--- src/rtl/dmem_access_if.sv ---
// Split address/data handshake data bus between the memory stage (master)
// and the data memory (slave).
interface dmem_access_if #(
  parameter int ADDR_W = 32,
  parameter int DATA_W = 32
);
  logic              data_req;
  logic              data_wr;
  logic [1:0]        data_size;
  logic [ADDR_W-1:0] data_addr;
  logic [DATA_W-1:0] data_wdata;
  logic [3:0]        data_wstrb;
  logic              data_addr_ok;
  logic              data_data_ok;
  logic [DATA_W-1:0] data_rdata;

  modport master (
    output data_req, data_wr, data_size, data_addr, data_wdata, data_wstrb,
    input  data_addr_ok, data_data_ok, data_rdata
  );

  modport slave (
    input  data_req, data_wr, data_size, data_addr, data_wdata, data_wstrb,
    output data_addr_ok, data_data_ok, data_rdata
  );
endinterface

--- src/rtl/dmem_access.sv ---
// Memory-stage load/store bus master: issues one bus transaction per memory op,
// aligns store data/strobes, captures the raw load word and stalls while busy.
`ifndef W_OPER
`define W_OPER 4
`endif

module dmem_access #(
  parameter int ADDR_W = 32,
  parameter int DATA_W = 32
) (
  input  logic                clk,
  input  logic                rst_n,
  input  logic [`W_OPER-1:0]  oper,
  input  logic                mem_en,
  input  logic                flush,
  input  logic                hold,
  input  logic [ADDR_W-1:0]   addr,
  input  logic [DATA_W-1:0]   st_data,
  output logic                stall_req,
  output logic                addr_err,
  dmem_access_if.master       bus,
  output logic [DATA_W-1:0]   ld_word,
  output logic [1:0]          word_offset
);

  localparam logic [`W_OPER-1:0] OP_LB  = `W_OPER'(1);
  localparam logic [`W_OPER-1:0] OP_LBU = `W_OPER'(2);
  localparam logic [`W_OPER-1:0] OP_LH  = `W_OPER'(3);
  localparam logic [`W_OPER-1:0] OP_LHU = `W_OPER'(4);
  localparam logic [`W_OPER-1:0] OP_LW  = `W_OPER'(5);
  localparam logic [`W_OPER-1:0] OP_SB  = `W_OPER'(6);
  localparam logic [`W_OPER-1:0] OP_SH  = `W_OPER'(7);
  localparam logic [`W_OPER-1:0] OP_SW  = `W_OPER'(8);

  typedef enum logic [1:0] {S_IDLE, S_REQ, S_WAIT, S_DONE} state_t;

  state_t            state_r, next_s;
  logic              cancel_r, cancel_s;
  logic              is_ld_s, is_st_s, misalign_s, start_s, finish_s, ld_cap_s;
  logic [1:0]        size_s;
  logic              req_r, wr_r;
  logic [1:0]        size_r, offset_r;
  logic [ADDR_W-1:0] addr_r;
  logic [DATA_W-1:0] wdata_r, ld_word_r;
  logic [3:0]        wstrb_r;

  function automatic logic [3:0] strobe_f(input logic st, input logic [1:0] sz,
                                          input logic [1:0] off);
    logic [3:0] s;
    s = 4'b0000;
    if (st) begin
      case (sz)
        2'd0:    s = 4'b0001 << off;
        2'd1:    s = 4'b0011 << off;
        2'd2:    s = 4'b1111;
        default: s = 4'b0000;
      endcase
    end else begin
      s = 4'b0000;
    end
    return s;
  endfunction

  function automatic logic [DATA_W-1:0] wdata_f(input logic [1:0] sz,
                                                input logic [DATA_W-1:0] d);
    logic [DATA_W-1:0] w;
    case (sz)
      2'd0:    w = {4{d[7:0]}};
      2'd1:    w = {2{d[15:0]}};
      default: w = d;
    endcase
    return w;
  endfunction

  // Operation decode: direction and access size
  always_comb begin
    is_ld_s = 1'b0;
    is_st_s = 1'b0;
    size_s  = 2'd0;
    case (oper)
      OP_LB, OP_LBU: begin is_ld_s = 1'b1; size_s = 2'd0; end
      OP_LH, OP_LHU: begin is_ld_s = 1'b1; size_s = 2'd1; end
      OP_LW:         begin is_ld_s = 1'b1; size_s = 2'd2; end
      OP_SB:         begin is_st_s = 1'b1; size_s = 2'd0; end
      OP_SH:         begin is_st_s = 1'b1; size_s = 2'd1; end
      OP_SW:         begin is_st_s = 1'b1; size_s = 2'd2; end
      default:       begin is_ld_s = 1'b0; is_st_s = 1'b0; size_s = 2'd0; end
    endcase
  end

  assign misalign_s = ((size_s == 2'd1) && addr[0]) ||
                      ((size_s == 2'd2) && (addr[1:0] != 2'b00));
  assign addr_err   = mem_en && (is_ld_s || is_st_s) && misalign_s;
  assign start_s    = mem_en && !addr_err && !flush && (state_r == S_IDLE);
  assign finish_s   = (state_r == S_WAIT) && bus.data_data_ok;
  // A flush arriving in the very cycle data returns still discards the result
  assign cancel_s   = cancel_r || flush;
  assign ld_cap_s   = finish_s && !wr_r && !cancel_s;

  // Next-state logic
  always_comb begin
    next_s = state_r;
    case (state_r)
      S_IDLE: begin
        if (start_s) next_s = S_REQ;
        else         next_s = S_IDLE;
      end
      S_REQ: begin
        if (bus.data_addr_ok) next_s = S_WAIT;
        else                  next_s = S_REQ;
      end
      S_WAIT: begin
        if (finish_s) next_s = cancel_s ? S_IDLE : S_DONE;
        else          next_s = S_WAIT;
      end
      S_DONE: begin
        if (flush || !hold) next_s = S_IDLE;
        else                next_s = S_DONE;
      end
      default: next_s = S_IDLE;
    endcase
  end

  // State, cancel flag, latched request fields and captured load word
  always_ff @(posedge clk) begin
    if (!rst_n) begin
      state_r   <= S_IDLE;
      cancel_r  <= 1'b0;
      req_r     <= 1'b0;
      wr_r      <= 1'b0;
      size_r    <= 2'd0;
      addr_r    <= '0;
      wdata_r   <= '0;
      wstrb_r   <= 4'b0000;
      offset_r  <= 2'd0;
      ld_word_r <= '0;
    end else begin
      state_r <= next_s;
      req_r   <= (next_s == S_REQ);
      if (next_s == S_IDLE) begin
        cancel_r <= 1'b0;
      end else if (flush && ((state_r == S_REQ) || (state_r == S_WAIT))) begin
        cancel_r <= 1'b1;
      end
      if (start_s) begin
        wr_r     <= is_st_s;
        size_r   <= size_s;
        addr_r   <= {addr[ADDR_W-1:2], 2'b00};
        wdata_r  <= wdata_f(size_s, st_data);
        wstrb_r  <= strobe_f(is_st_s, size_s, addr[1:0]);
        offset_r <= addr[1:0];
      end
      if (ld_cap_s) begin
        ld_word_r <= bus.data_rdata;
      end
    end
  end

  assign stall_req      = start_s || (state_r == S_REQ) || (state_r == S_WAIT);
  assign bus.data_req   = req_r;
  assign bus.data_wr    = wr_r;
  assign bus.data_size  = size_r;
  assign bus.data_addr  = addr_r;
  assign bus.data_wdata = wdata_r;
  assign bus.data_wstrb = wstrb_r;
  assign ld_word        = ld_word_r;
  assign word_offset    = offset_r;

endmodule

--- src/flat_wrapper.sv ---
// flat-port wrapper written by rule: the top's interface ports become plain ports
module dmem_access_flat 
#(
  parameter int ADDR_W = 32,
  parameter int DATA_W = 32
)
  (clk, rst_n, oper, mem_en, flush, hold, addr, st_data, stall_req, addr_err, ld_word, word_offset, bus_data_req, bus_data_wr, bus_data_size, bus_data_addr, bus_data_wdata, bus_data_wstrb, bus_data_addr_ok, bus_data_data_ok, bus_data_rdata);
  dmem_access_if #(.ADDR_W(ADDR_W), .DATA_W(DATA_W)) bus_i ();
  input  logic clk;
  input  logic rst_n;
  input  logic [`W_OPER-1:0] oper;
  input  logic mem_en;
  input  logic flush;
  input  logic hold;
  input  logic [ADDR_W-1:0] addr;
  input  logic [DATA_W-1:0] st_data;
  output logic stall_req;
  output logic addr_err;
  output logic [DATA_W-1:0] ld_word;
  output logic [1:0] word_offset;
  output wire logic [$bits(bus_i.data_req)-1:0] bus_data_req;
  output wire logic [$bits(bus_i.data_wr)-1:0] bus_data_wr;
  output wire logic [$bits(bus_i.data_size)-1:0] bus_data_size;
  output wire logic [$bits(bus_i.data_addr)-1:0] bus_data_addr;
  output wire logic [$bits(bus_i.data_wdata)-1:0] bus_data_wdata;
  output wire logic [$bits(bus_i.data_wstrb)-1:0] bus_data_wstrb;
  input wire logic [$bits(bus_i.data_addr_ok)-1:0] bus_data_addr_ok;
  input wire logic [$bits(bus_i.data_data_ok)-1:0] bus_data_data_ok;
  input wire logic [$bits(bus_i.data_rdata)-1:0] bus_data_rdata;
  assign bus_data_req = bus_i.data_req;
  assign bus_data_wr = bus_i.data_wr;
  assign bus_data_size = bus_i.data_size;
  assign bus_data_addr = bus_i.data_addr;
  assign bus_data_wdata = bus_i.data_wdata;
  assign bus_data_wstrb = bus_i.data_wstrb;
  assign bus_i.data_addr_ok = bus_data_addr_ok;
  assign bus_i.data_data_ok = bus_data_data_ok;
  assign bus_i.data_rdata = bus_data_rdata;
  dmem_access #(.ADDR_W(ADDR_W), .DATA_W(DATA_W)) u_core (.clk(clk), .rst_n(rst_n), .oper(oper), .mem_en(mem_en), .flush(flush), .hold(hold), .addr(addr), .st_data(st_data), .stall_req(stall_req), .addr_err(addr_err), .bus(bus_i), .ld_word(ld_word), .word_offset(word_offset));
endmodule
--- config.mk ---
export PLATFORM = ihp-sg13g2
export DESIGN_NAME = dmem_access_flat
export DESIGN_NICKNAME = d
export VERILOG_FILES = /design/src/rtl/dmem_access_if.sv /design/src/rtl/dmem_access.sv /design/src/flat_wrapper.sv
export SDC_FILE = /design/constraint.sdc
export NUM_CORES = 1
export LEC_CHECK = 0
export BUFFER_PORTS_ARGS = -buffer_cell sg13g2_buf_2
export CORE_MARGIN = 20
export CORE_UTILIZATION = 36
export DETAILED_ROUTE_END_ITERATION = 8
export PLACE_DENSITY = 0.59
export SYNTH_ARGS = -nofsm -noshare
export SYNTH_HDL_FRONTEND = slang
export SYNTH_SLANG_ARGS = --single-unit
--- constraint.sdc ---
create_clock -name clk -period 3.6 [get_ports clk]
set_clock_uncertainty 0.2 [all_clocks]
set_input_delay 0.72 -clock clk [delete_from_list [all_inputs] [get_ports clk]]
set_output_delay 0.72 -clock clk [all_outputs]
set_load 0.02 [all_outputs]
==> flow_summary.yaml, run 1 <==
outcome:
  outcome: "finished, violations left"
  failed_checks: "max-fanout violations"
finish:
  final_cell_count_no_fill: 960
  syn2layout_area_growth_pct: 28.03
  num-fill-cells: 1748
  seq_area_um2: 5242
  multi_input_area_um2: 4344
  final_nets: 1064
  final_layout_size_suffix_gt1_frac: 0.2490
  diodes: 0
die:
  row_count: 44
  dieWidth_um: 212.4
  die_area_um2: 45120
  tapCellCount: 0
  die_h_um: 212.4
  initial_core_util: 0.3744
  core-area_um2: 28580
  top_level_ports: 215
hold_path:
  hold_class: "reg2reg"
synthesis:
  yosys.area_share.simple: 0.1701
  synth-seq-cells: 107
  synth_flop_cell: "dfrbpq_1"
  synth_area_leaders: "dfrbpq_1, o21ai_1, mux2_1"
  synth_top_cell_by_area: "dfrbpq_1"
  synth_area_um2: 10700
  netlist_instances: 609
  yosysMostFrequentCell: "dfrbpq_1"
  synth_comb_area_leader: "simple AND/OR/NAND/NOR gates"
  yosysUniqueCellTypes: 35
  muxShareOfSynthArea: 0.07155
  ys_seq_area_frac: 0.4898
  synth.avg_cell_area_um2: 17.57
  synth_top_area_share: 0.4898
  synth_warnings: 1
  synth_xor_area_frac: 0
  synth_compound_area_frac: 0.1643
  synthTopCellsByCount: "dfrbpq_1, o21ai_1, a21oi_1"
global_route:
  first_global_vias: 5625
  grt_usage: 0.07876
  grt_first_pass_wirelength_mm: 39.56
  globalRoute.totalOverflow: 0
  grt_max_degree: 17
  grt_antenna_before_repair: 0
clock_network:
  cts-resized-gates: 0
  root_buffer: "buf_8"
  cts_max_path_buffers: 2
  post-cts-setup-buffers: 0
  holdBufCountCts: 0
  h-tree-depth: 4
  clock_sinks: 107
  clk_pin_slew_ns: 0.03
  cts_buffers: 17
  cts_tree: "built"
  clkLatencyLatePin_ns: 0.31
sta:
  worst_pin_slew_ns: 0.3891
  max_slew_margin: 0.8448
  rsz0062_at_grt: "false"
  max_clock_freq_ghz: 0.3858
  fanout_violations: 1
  slew_violations: 0
  post-route-period-util: 0.7199
  setup_violations: 0
  finalCriticalPeriod_ns: 2.592
  finalSetupTns_ns: 0
  hold_violations: 0
placement:
  place_congestion: 0.5681
  dp_hpwl_mm: 22.04
  port_buffers: 212
  place_inst: 938
drt:
  finalWirelength_mm: 27.05
  avgViaCountPerCell: 5.453
  ant_nets: 0
  route.metal4.wl_um: 283
  dr.pass1.iters: 4
  metal3_wirelength_mm: 12.80
  drtIter0Drc: 320
  top_layer: "Metal4"
  routedWlPerCell_um: 28.18
  drc_errors: 0
  vias: 5235
  wl_metal2_mm: 13.96
setup_path:
  crit_required_ns: 2.68
  path_common_cell: "buf_2"
  critPathSlowestCell: "o21ai_1"
  crit_chain: "buf_2, buf_1, nor2b_1, nand3_1, nand4_1, o21ai_1, buf_2"
  start_kind: "primary input"
  cp-end-kind: "output pin"
  worst_ep_arrival_time_ns: 1.67
  critPathKind: "in2out"
  cp_max_fo: 8
  critical-path-max-stage-delay_ns: 0.20
power:
  clkPwrFrac: 0.340
  intPower_uw: 2454
  comb_power_share: 0.100
  ir_drop_uv: 6062
  swShare: 0.1850
  power_density_nw_per_um2: 219.8
  p_leak_uw: 0.9968
  seq_power_share: 0.559
  switching_power_uw: 557.2
job:
  maxCapViolations: 0
cells by family after synthesis:
kind of cell / Yosys count
AO/OA/AOI/OAI: 182
buffers and inverters: 79
flip-flops: 107
multiplexers: 42
other: 2
AND/OR/NAND/NOR: 197
layer usage:
layer,global-route usage,vias up
Metal5,0,-
Metal4,0,0
Metal3,0.1318,53
Metal2,0.1893,2357
Metal1,-,2825
cells in the final DEF, fill, tap and decap left out, types with 11 or more instances in the layout:
cell,count
nand2_1,15
tiehi,107
buf_2,213
a21oi_1,65
mux2_1,40
buf_1,75
inv_1,18
and2_1,48
nor3_1,22
nand3_1,49
nand4_1,11
nor2_1,16
a221oi_1,16
dfrbpq_1,107
o21ai_1,95
buf_16,16
registers in the layout, indices dropped and copies added (netlist names):
register,count
u_core.state_r,2
u_core.bus.data_addr,30
u_core.cancel_r,1
u_core.ld_word,32
u_core.bus.data_size,2
u_core.bus.data_wstrb,4
u_core.bus.data_req,1
u_core.bus.data_wr,1
u_core.bus.data_wdata,32
u_core.word_offset,2
critical path, delay by kind of cell:
kind | cells | cell delay, ns
buffers and inverters | 3 | 0.41
AND/OR/NAND/NOR | 3 | 0.35
AO/OA/AOI/OAI | 1 | 0.20
power by group through the flow:
stage / clock network (uW) / logic (uW) / registers, uW
4_1_cts: 1050 / 302 / 1680
5_1_grt: 1100 / 333 / 1690
3_3_place_gp: 0 / 302 / 1700
6_report: 1020 / 303 / 1680
2_1_floorplan: 0 / 179 / 1720
3_5_place_dp: 0 / 301 / 1700
cell type report:
| cell class | count | share of cell area |
|---|---|---|
| clock inverters | 5 | 0.001986 |
| inverters | 13 | 0.005165 |
| clock buffers | 17 | 0.05469 |
| repair buffers | 288 | 0.1808 |
| multi-input cells | 421 | 0.3170 |
| tie cells | 109 | 0.05774 |
| flip-flops and latches | 107 | 0.3826 |
per-stage QoR:
step           cell area [um^2]  worst slack [ns]  utilization  power (uW)  hold WS [ns]
3_5_place_dp              12920            0.8948       0.4522        2001       0.08627
4_1_cts                   13700            0.9892       0.4794        3034       0.09469
5_1_grt                   13700            0.8285       0.4794        3119        0.1065
3_3_place_gp              12920            0.9696       0.4522        2001       0.08209
6_report                  13700             1.008       0.4794        3012       0.09292
2_1_floorplan             11480             1.172            -        1900        0.1209
worst paths after layout:
check,startpoint,endpoint,slack (ns),cells past startpoint
setup reg to reg,u_core.state_r[1]$_SDFF_PN0_,u_core.bus.data_wdata[6]$_SDFFE_PN0P_,1.61,8
hold reg to reg,u_core.bus.data_wdata[19]$_SDFFE_PN0P_,u_core.bus.data_wdata[19]$_SDFFE_PN0P_,0.09,2
hold / removal,u_core.bus.data_wdata[19]$_SDFFE_PN0P_,u_core.bus.data_wdata[19]$_SDFFE_PN0P_,0.09,2
setup / recovery,oper[0],stall_req,1.01,7
Note: power is estimated with default switching activity, not from simulation.
==> run 2: changes to the inputs <==
==> constraint.sdc (replaced) <==
create_clock -name clk -period 2.6 [get_ports clk]
set_clock_uncertainty 0.2 [all_clocks]
set_input_delay 0.52 -clock clk [delete_from_list [all_inputs] [get_ports clk]]
set_output_delay 0.52 -clock clk [all_outputs]
set_load 0.02 [all_outputs]
==> flow_summary.yaml, run 2 (synthesis gave the netlist of run 1 again) <==
outcome:
  outcome: "finished, violations left"
  failed_checks: "max-fanout violations"
global_route:
  grt_max_degree: 17
  grt_antenna_before_repair: 0
  first_global_vias: 5710
  globalRoute.totalOverflow: 0
  grt_usage: 0.07921
  grt_first_pass_wirelength_mm: 39.97
setup_path:
  critPathKind: "in2out"
  crit_required_ns: 1.88
  crit_chain: "buf_2, buf_1, nor2_2, nand3_1, nand4_1, o21ai_1, buf_2"
  critical-path-max-stage-delay_ns: 0.22
  r2r_slack_ns: 0.98
  timing.rr.start: "u_core.state_r[1]$_SDFF_PN0_"
  cp-end-kind: "output pin"
  start_kind: "primary input"
  crit_family: "buffers and inverters"
  path_common_cell: "buf_2"
  cp_max_fo: 8
  critPathSlowestCell: "o21ai_1"
  r2r_end: "u_core.bus.data_wdata[6]$_SDFFE_PN0P_"
  worst_ep_arrival_time_ns: 1.42
  crit_buf_inv: 3
  r2r_cells: 6
finish:
  postLayoutCoreUtil: 0.4816
  num-fill-cells: 1730
  final_nets: 1072
  finalInstanceArea_um2: 13760
  final_layout_size_suffix_gt1_frac: 0.2500
  syn2layout_area_growth_pct: 28.62
  final_cell_count_no_fill: 968
  diodes: 0
  layout_commonest_cell: "buf_2"
  layout_common_cells: "buf_2, dfrbpq_1, tiehi"
die:
  row_count: 44
  top_level_ports: 215
  dieWidth_um: 212.4
  die_h_um: 212.4
  die_area_um2: 45120
  initial_core_util: 0.3744
  core-area_um2: 28580
  tapCellCount: 0
clock_network:
  post-cts-setup-buffers: 0
  cts_max_path_buffers: 2
  clkLatencyLatePin_ns: 0.30
  cts_tree: "built"
  root_buffer: "buf_8"
  h-tree-depth: 4
  clock_sinks: 107
  holdBufCountCts: 0
  cts-resized-gates: 0
  cts_buffers: 17
  clk_pin_slew_ns: 0.03
sta:
  post-route-period-util: 0.8232
  max_slew_margin: 0.8432
  finalCriticalPeriod_ns: 2.140
  hold_violations: 0
  fanout_violations: 1
  setup_violations: 0
  rsz0062_at_grt: "false"
  worst_pin_slew_ns: 0.3932
  finalSetupTns_ns: 0
  max_clock_freq_ghz: 0.4672
  slew_violations: 0
hold_path:
  min-delay-start: "u_core.bus.data_wstrb[0]$_SDFFE_PN0P_"
  hold_class: "reg2reg"
  hold_depth: 2
  min_to: "u_core.bus.data_wstrb[0]$_SDFFE_PN0P_"
drt:
  top_layer: "Metal5"
  wl_metal2_mm: 13.59
  ant_nets: 0
  avgViaCountPerCell: 5.498
  route.metal4.wl_um: 400
  finalWirelength_mm: 26.92
  vias: 5322
  metal3_wirelength_mm: 12.91
  drtIter0Drc: 243
  drc_errors: 0
  dr.pass1.iters: 4
  routedWlPerCell_um: 27.81
power:
  power_density_nw_per_um2: 302.4
  p_leak_uw: 0.9967
  ir_drop_uv: 4250
job:
  maxCapViolations: 0
placement:
  placed_area_um2: 12990
  place_inst: 946
  port_buffers: 212
  place_congestion: 0.5684
  dp_hpwl_mm: 22.19
[run 2: worst max-delay path by stage]
stage | slack, ns | depth (start not counted) | start | end
2_1_floorplan | 0.57 | 8 | oper[1] | addr_err
3_3_place_gp | 0.49 | 10 | oper[1] | u_core.bus.data_addr[8]$_SDFFE_PN0P_
3_5_place_dp | 0.44 | 10 | oper[1] | u_core.bus.data_addr[9]$_SDFFE_PN0P_
4_1_cts | 0.46 | 7 | oper[1] | stall_req
5_1_grt | 0.34 | 7 | oper[1] | stall_req
6_report | 0.46 | 7 | oper[1] | stall_req
[run 2: worst reg2reg max path, stage delays in order, from the launching register on]
cell,delay (ns)
dfrbpq_1,0.23
or4_2,0.33
buf_1,0.16
buf_1,0.17
buf_1,0.18
o21ai_1,0.14
a21oi_1,0.08
[run 2: power breakdown]
group          internal (uW)  total [uW]  switching (uW)
Clock                    927        1410             482
Sequential              2310        2330            22.4
Combinational            162         420             258
[run 2: final cells by class]
cell class	count	area, um^2	share of cell area
Sequential cell	107	5242	0.3808
Inverter	13	70.76	0.005141
Clock buffer	17	749.3	0.05444
Tie cell	109	791.1	0.05747
Timing Repair Buffer	296	2540	0.1846
Clock inverter	5	27.22	0.001977
Multi-Input combinational cell	421	4344	0.3156
[run 2: metal layers]
| metal | global-route usage | vias up |
|---|---|---|
| Metal5 | 0 | - |
| Metal4 | 0 | 6 |
| Metal3 | 0.1371 | 60 |
| Metal2 | 0.1845 | 2404 |
| Metal1 | - | 2852 |
[run 2: per-stage QoR]
| stage | total power [uW] | setup slack, ns | hold WS (ns) |
|---|---|---|---|
| after floorplan | 2630 | 0.5715 | 0.1209 |
| after global placement | 2774 | 0.4879 | 0.08148 |
| after detailed placement | 2775 | 0.4433 | 0.08610 |
| after CTS | 4199 | 0.4606 | 0.09453 |
| after global routing | 4311 | 0.3355 | 0.1107 |
| final | 4162 | 0.4598 | 0.09698 |
==> run 3: changes to the inputs <==
--- a/config.mk
+++ b/config.mk
@@ -9,7 +9,7 @@
 export CORE_MARGIN = 20
 export CORE_UTILIZATION = 36
 export DETAILED_ROUTE_END_ITERATION = 8
-export PLACE_DENSITY = 0.59
+export PLACE_DENSITY = 0.61
 export SYNTH_ARGS = -nofsm -noshare
 export SYNTH_HDL_FRONTEND = slang
 export SYNTH_SLANG_ARGS = --single-unit
==> constraint.sdc (replaced) <==
create_clock -name clk -period 1.75 [get_ports clk]
set_clock_uncertainty 0.2 [all_clocks]
set_input_delay 0.35 -clock clk [delete_from_list [all_inputs] [get_ports clk]]
set_output_delay 0.35 -clock clk [all_outputs]
set_load 0.02 [all_outputs]
==> flow_summary.yaml, run 3 (synthesis gave the netlist of run 1 again) <==
setup_path:
  critPathKind: "in2out"
  crit_chain: "buf_2, nand2b_1, a21o_2, nand4_1, buf_4, o21ai_1, buf_2"
  cp_max_fo: 8
  path_common_cell: "buf_2"
  r2r_slack_ns: 0.32
  timing.rr.start: "u_core.state_r[1]$_SDFF_PN0_"
  critPathSlowestCell: "o21ai_1"
  cp-end-kind: "output pin"
  worst_ep_arrival_time_ns: 1.14
  start_kind: "primary input"
  r2r_end: "u_core.ld_word[2]$_SDFFE_PN0P_"
  crit_required_ns: 1.20
  r2r_cells: 6
  critical-path-max-stage-delay_ns: 0.16
sta:
  setup_violations: 0
  post-route-period-util: 0.9651
  max_slew_margin: 0.9179
  fanout_violations: 1
  finalSetupTns_ns: 0
  worst_pin_slew_ns: 0.2059
  finalCriticalPeriod_ns: 1.689
  slew_violations: 0
  fin_hold_ws_ns: 0.02586
  rsz0062_at_grt: "false"
  hold_violations: 0
  max_clock_freq_ghz: 0.5921
global_route:
  globalRoute.totalOverflow: 0
  grt_usage: 0.08102
  grt_max_degree: 17
  first_global_vias: 5864
  grt_util_metal2: 0.1877
  grtUsagemetal3: 0.1411
  grt_first_pass_wirelength_mm: 41.18
  grt_antenna_before_repair: 0
  use_metal4: 0
  top_usage_layer: "Metal2"
power:
  switching_power_uw: 1157
  clkPwrFrac: 0.336
  ir_drop_uv: 5654
  seq_power_share: 0.554
  p_leak_uw: 0.9734
  intPower_uw: 5099
  p_total_uw: 6257
  swShare: 0.1849
  power_density_nw_per_um2: 438.8
  comb_power_share: 0.110
clock_network:
  clock_sinks: 107
  h-tree-depth: 4
  clkLatencyLatePin_ns: 0.30
  cts_tree: "built"
  cts_max_path_buffers: 2
  cts_buffers: 17
  root_buffer: "buf_8"
  clk_pin_slew_ns: 0.03
placement:
  placed_area_um2: 13330
  port_buffers: 212
  dp_hpwl_mm: 22.33
  place_congestion: 0.5760
drt:
  vias: 5447
  routedWlPerCell_um: 27.59
  ant_nets: 0
  dr.pass1.iters: 4
  drc_errors: 0
  finalWirelength_mm: 27.56
  wl_metal2_mm: 14.00
  metal3_wirelength_mm: 13.34
  route.metal4.wl_um: 216
  drtIter0Drc: 268
  avgViaCountPerCell: 5.452
hold_path:
  hold_class: "in2reg"
  hold_depth: 3
  min-delay-start: "addr[9]"
  min_to: "u_core.bus.data_addr[9]$_SDFFE_PN0P_"
outcome:
  failed_checks: "max-fanout violations"
  outcome: "finished, violations left"
finish:
  postLayoutCoreUtil: 0.4989
  final_nets: 1103
  diodes: 0
  final_layout_size_suffix_gt1_frac: 0.2763
  layout_commonest_cell: "buf_2"
  finalInstanceArea_um2: 14260
  syn2layout_area_growth_pct: 33.25
  layout_common_cells: "buf_2, tiehi, dfrbpq_1"
die:
  core-area_um2: 28580
  top_level_ports: 215
  row_count: 44
  dieWidth_um: 212.4
  initial_core_util: 0.3744
  tapCellCount: 0
  die_h_um: 212.4
  die_area_um2: 45120
job:
  maxCapViolations: 0
-- run 3: cell count changes in the layout (fill, tap and decap cells not counted) --
cell           previous run  this run
buf_8                     1         8
dfrbpq_1                107       105
buf_4                     0         8
dfrbpq_2                  0         2
buf_2                   216       233
dlygate4sd3_1             0         7
buf_1                    80        72
-- run 3: cell type report --
type	count	area [um^2]
fill	1731	14320
sequential	107	5245
multi-input combinational	421	4344
timing repair buffer	327	3032
tie	109	791.1
clock buffer	17	749.3
inverter	13	70.76
clock inverter	5	27.22
-- run 3: repair_timing --
action                     4_1_cts  5_1_grt
pin swaps                        1        2
setup endpoints to repair        1        1
gates resized for setup          0        3
hold endpoints to repair         6        1
hold buffers                     6        1
setup buffers                    1        1
-- run 3: critical path: cells and delay by family --
family                 cells  cell delay, ns
AOI/OAI and AO/OA          2            0.27
buffers and inverters      3            0.35
and+or+nand+nor            2            0.16
-- run 3: power groups by stage --
stage	Sequential [uW]	Clock (uW)	Combinational (uW)
2_1_floorplan	3540	0	368
3_3_place_gp	3490	0	669
3_5_place_dp	3500	0	671
4_1_cts	3460	2160	683
5_1_grt	3470	2240	757
6_report	3460	2100	687
-- run 3: how the worst max path moves through the flow --
stage                                  from                                     to  slack, ns  cells past startpoint
5_1_grt                             oper[2]                              stall_req      0.003                      7
2_1_floorplan                       oper[1]                               addr_err       0.06                      8
6_report                            oper[2]                              stall_req       0.06                      7
4_1_cts        u_core.state_r[0]$_SDFF_PN0_                              stall_req       0.03                      3
3_3_place_gp                        oper[1]                              stall_req     -0.003                      6
3_5_place_dp                        oper[1]  u_core.bus.data_addr[24]$_SDFFE_PN0P_      -0.06                     10
-- run 3: layer usage --
metal	part of all wire	vias to the layer above
Metal1	-	2907
Metal2	0.51	2485
Metal3	0.48	52
Metal4	0.0078	3
Metal5	0.00025	-
-- run 3: stage by stage --
stage          setup WS [ns]  std cells
2_1_floorplan        0.06154        716
3_3_place_gp       -0.003457        967
3_5_place_dp        -0.06223        968
4_1_cts              0.03483        997
5_1_grt             0.002967        999
6_report             0.06107        999
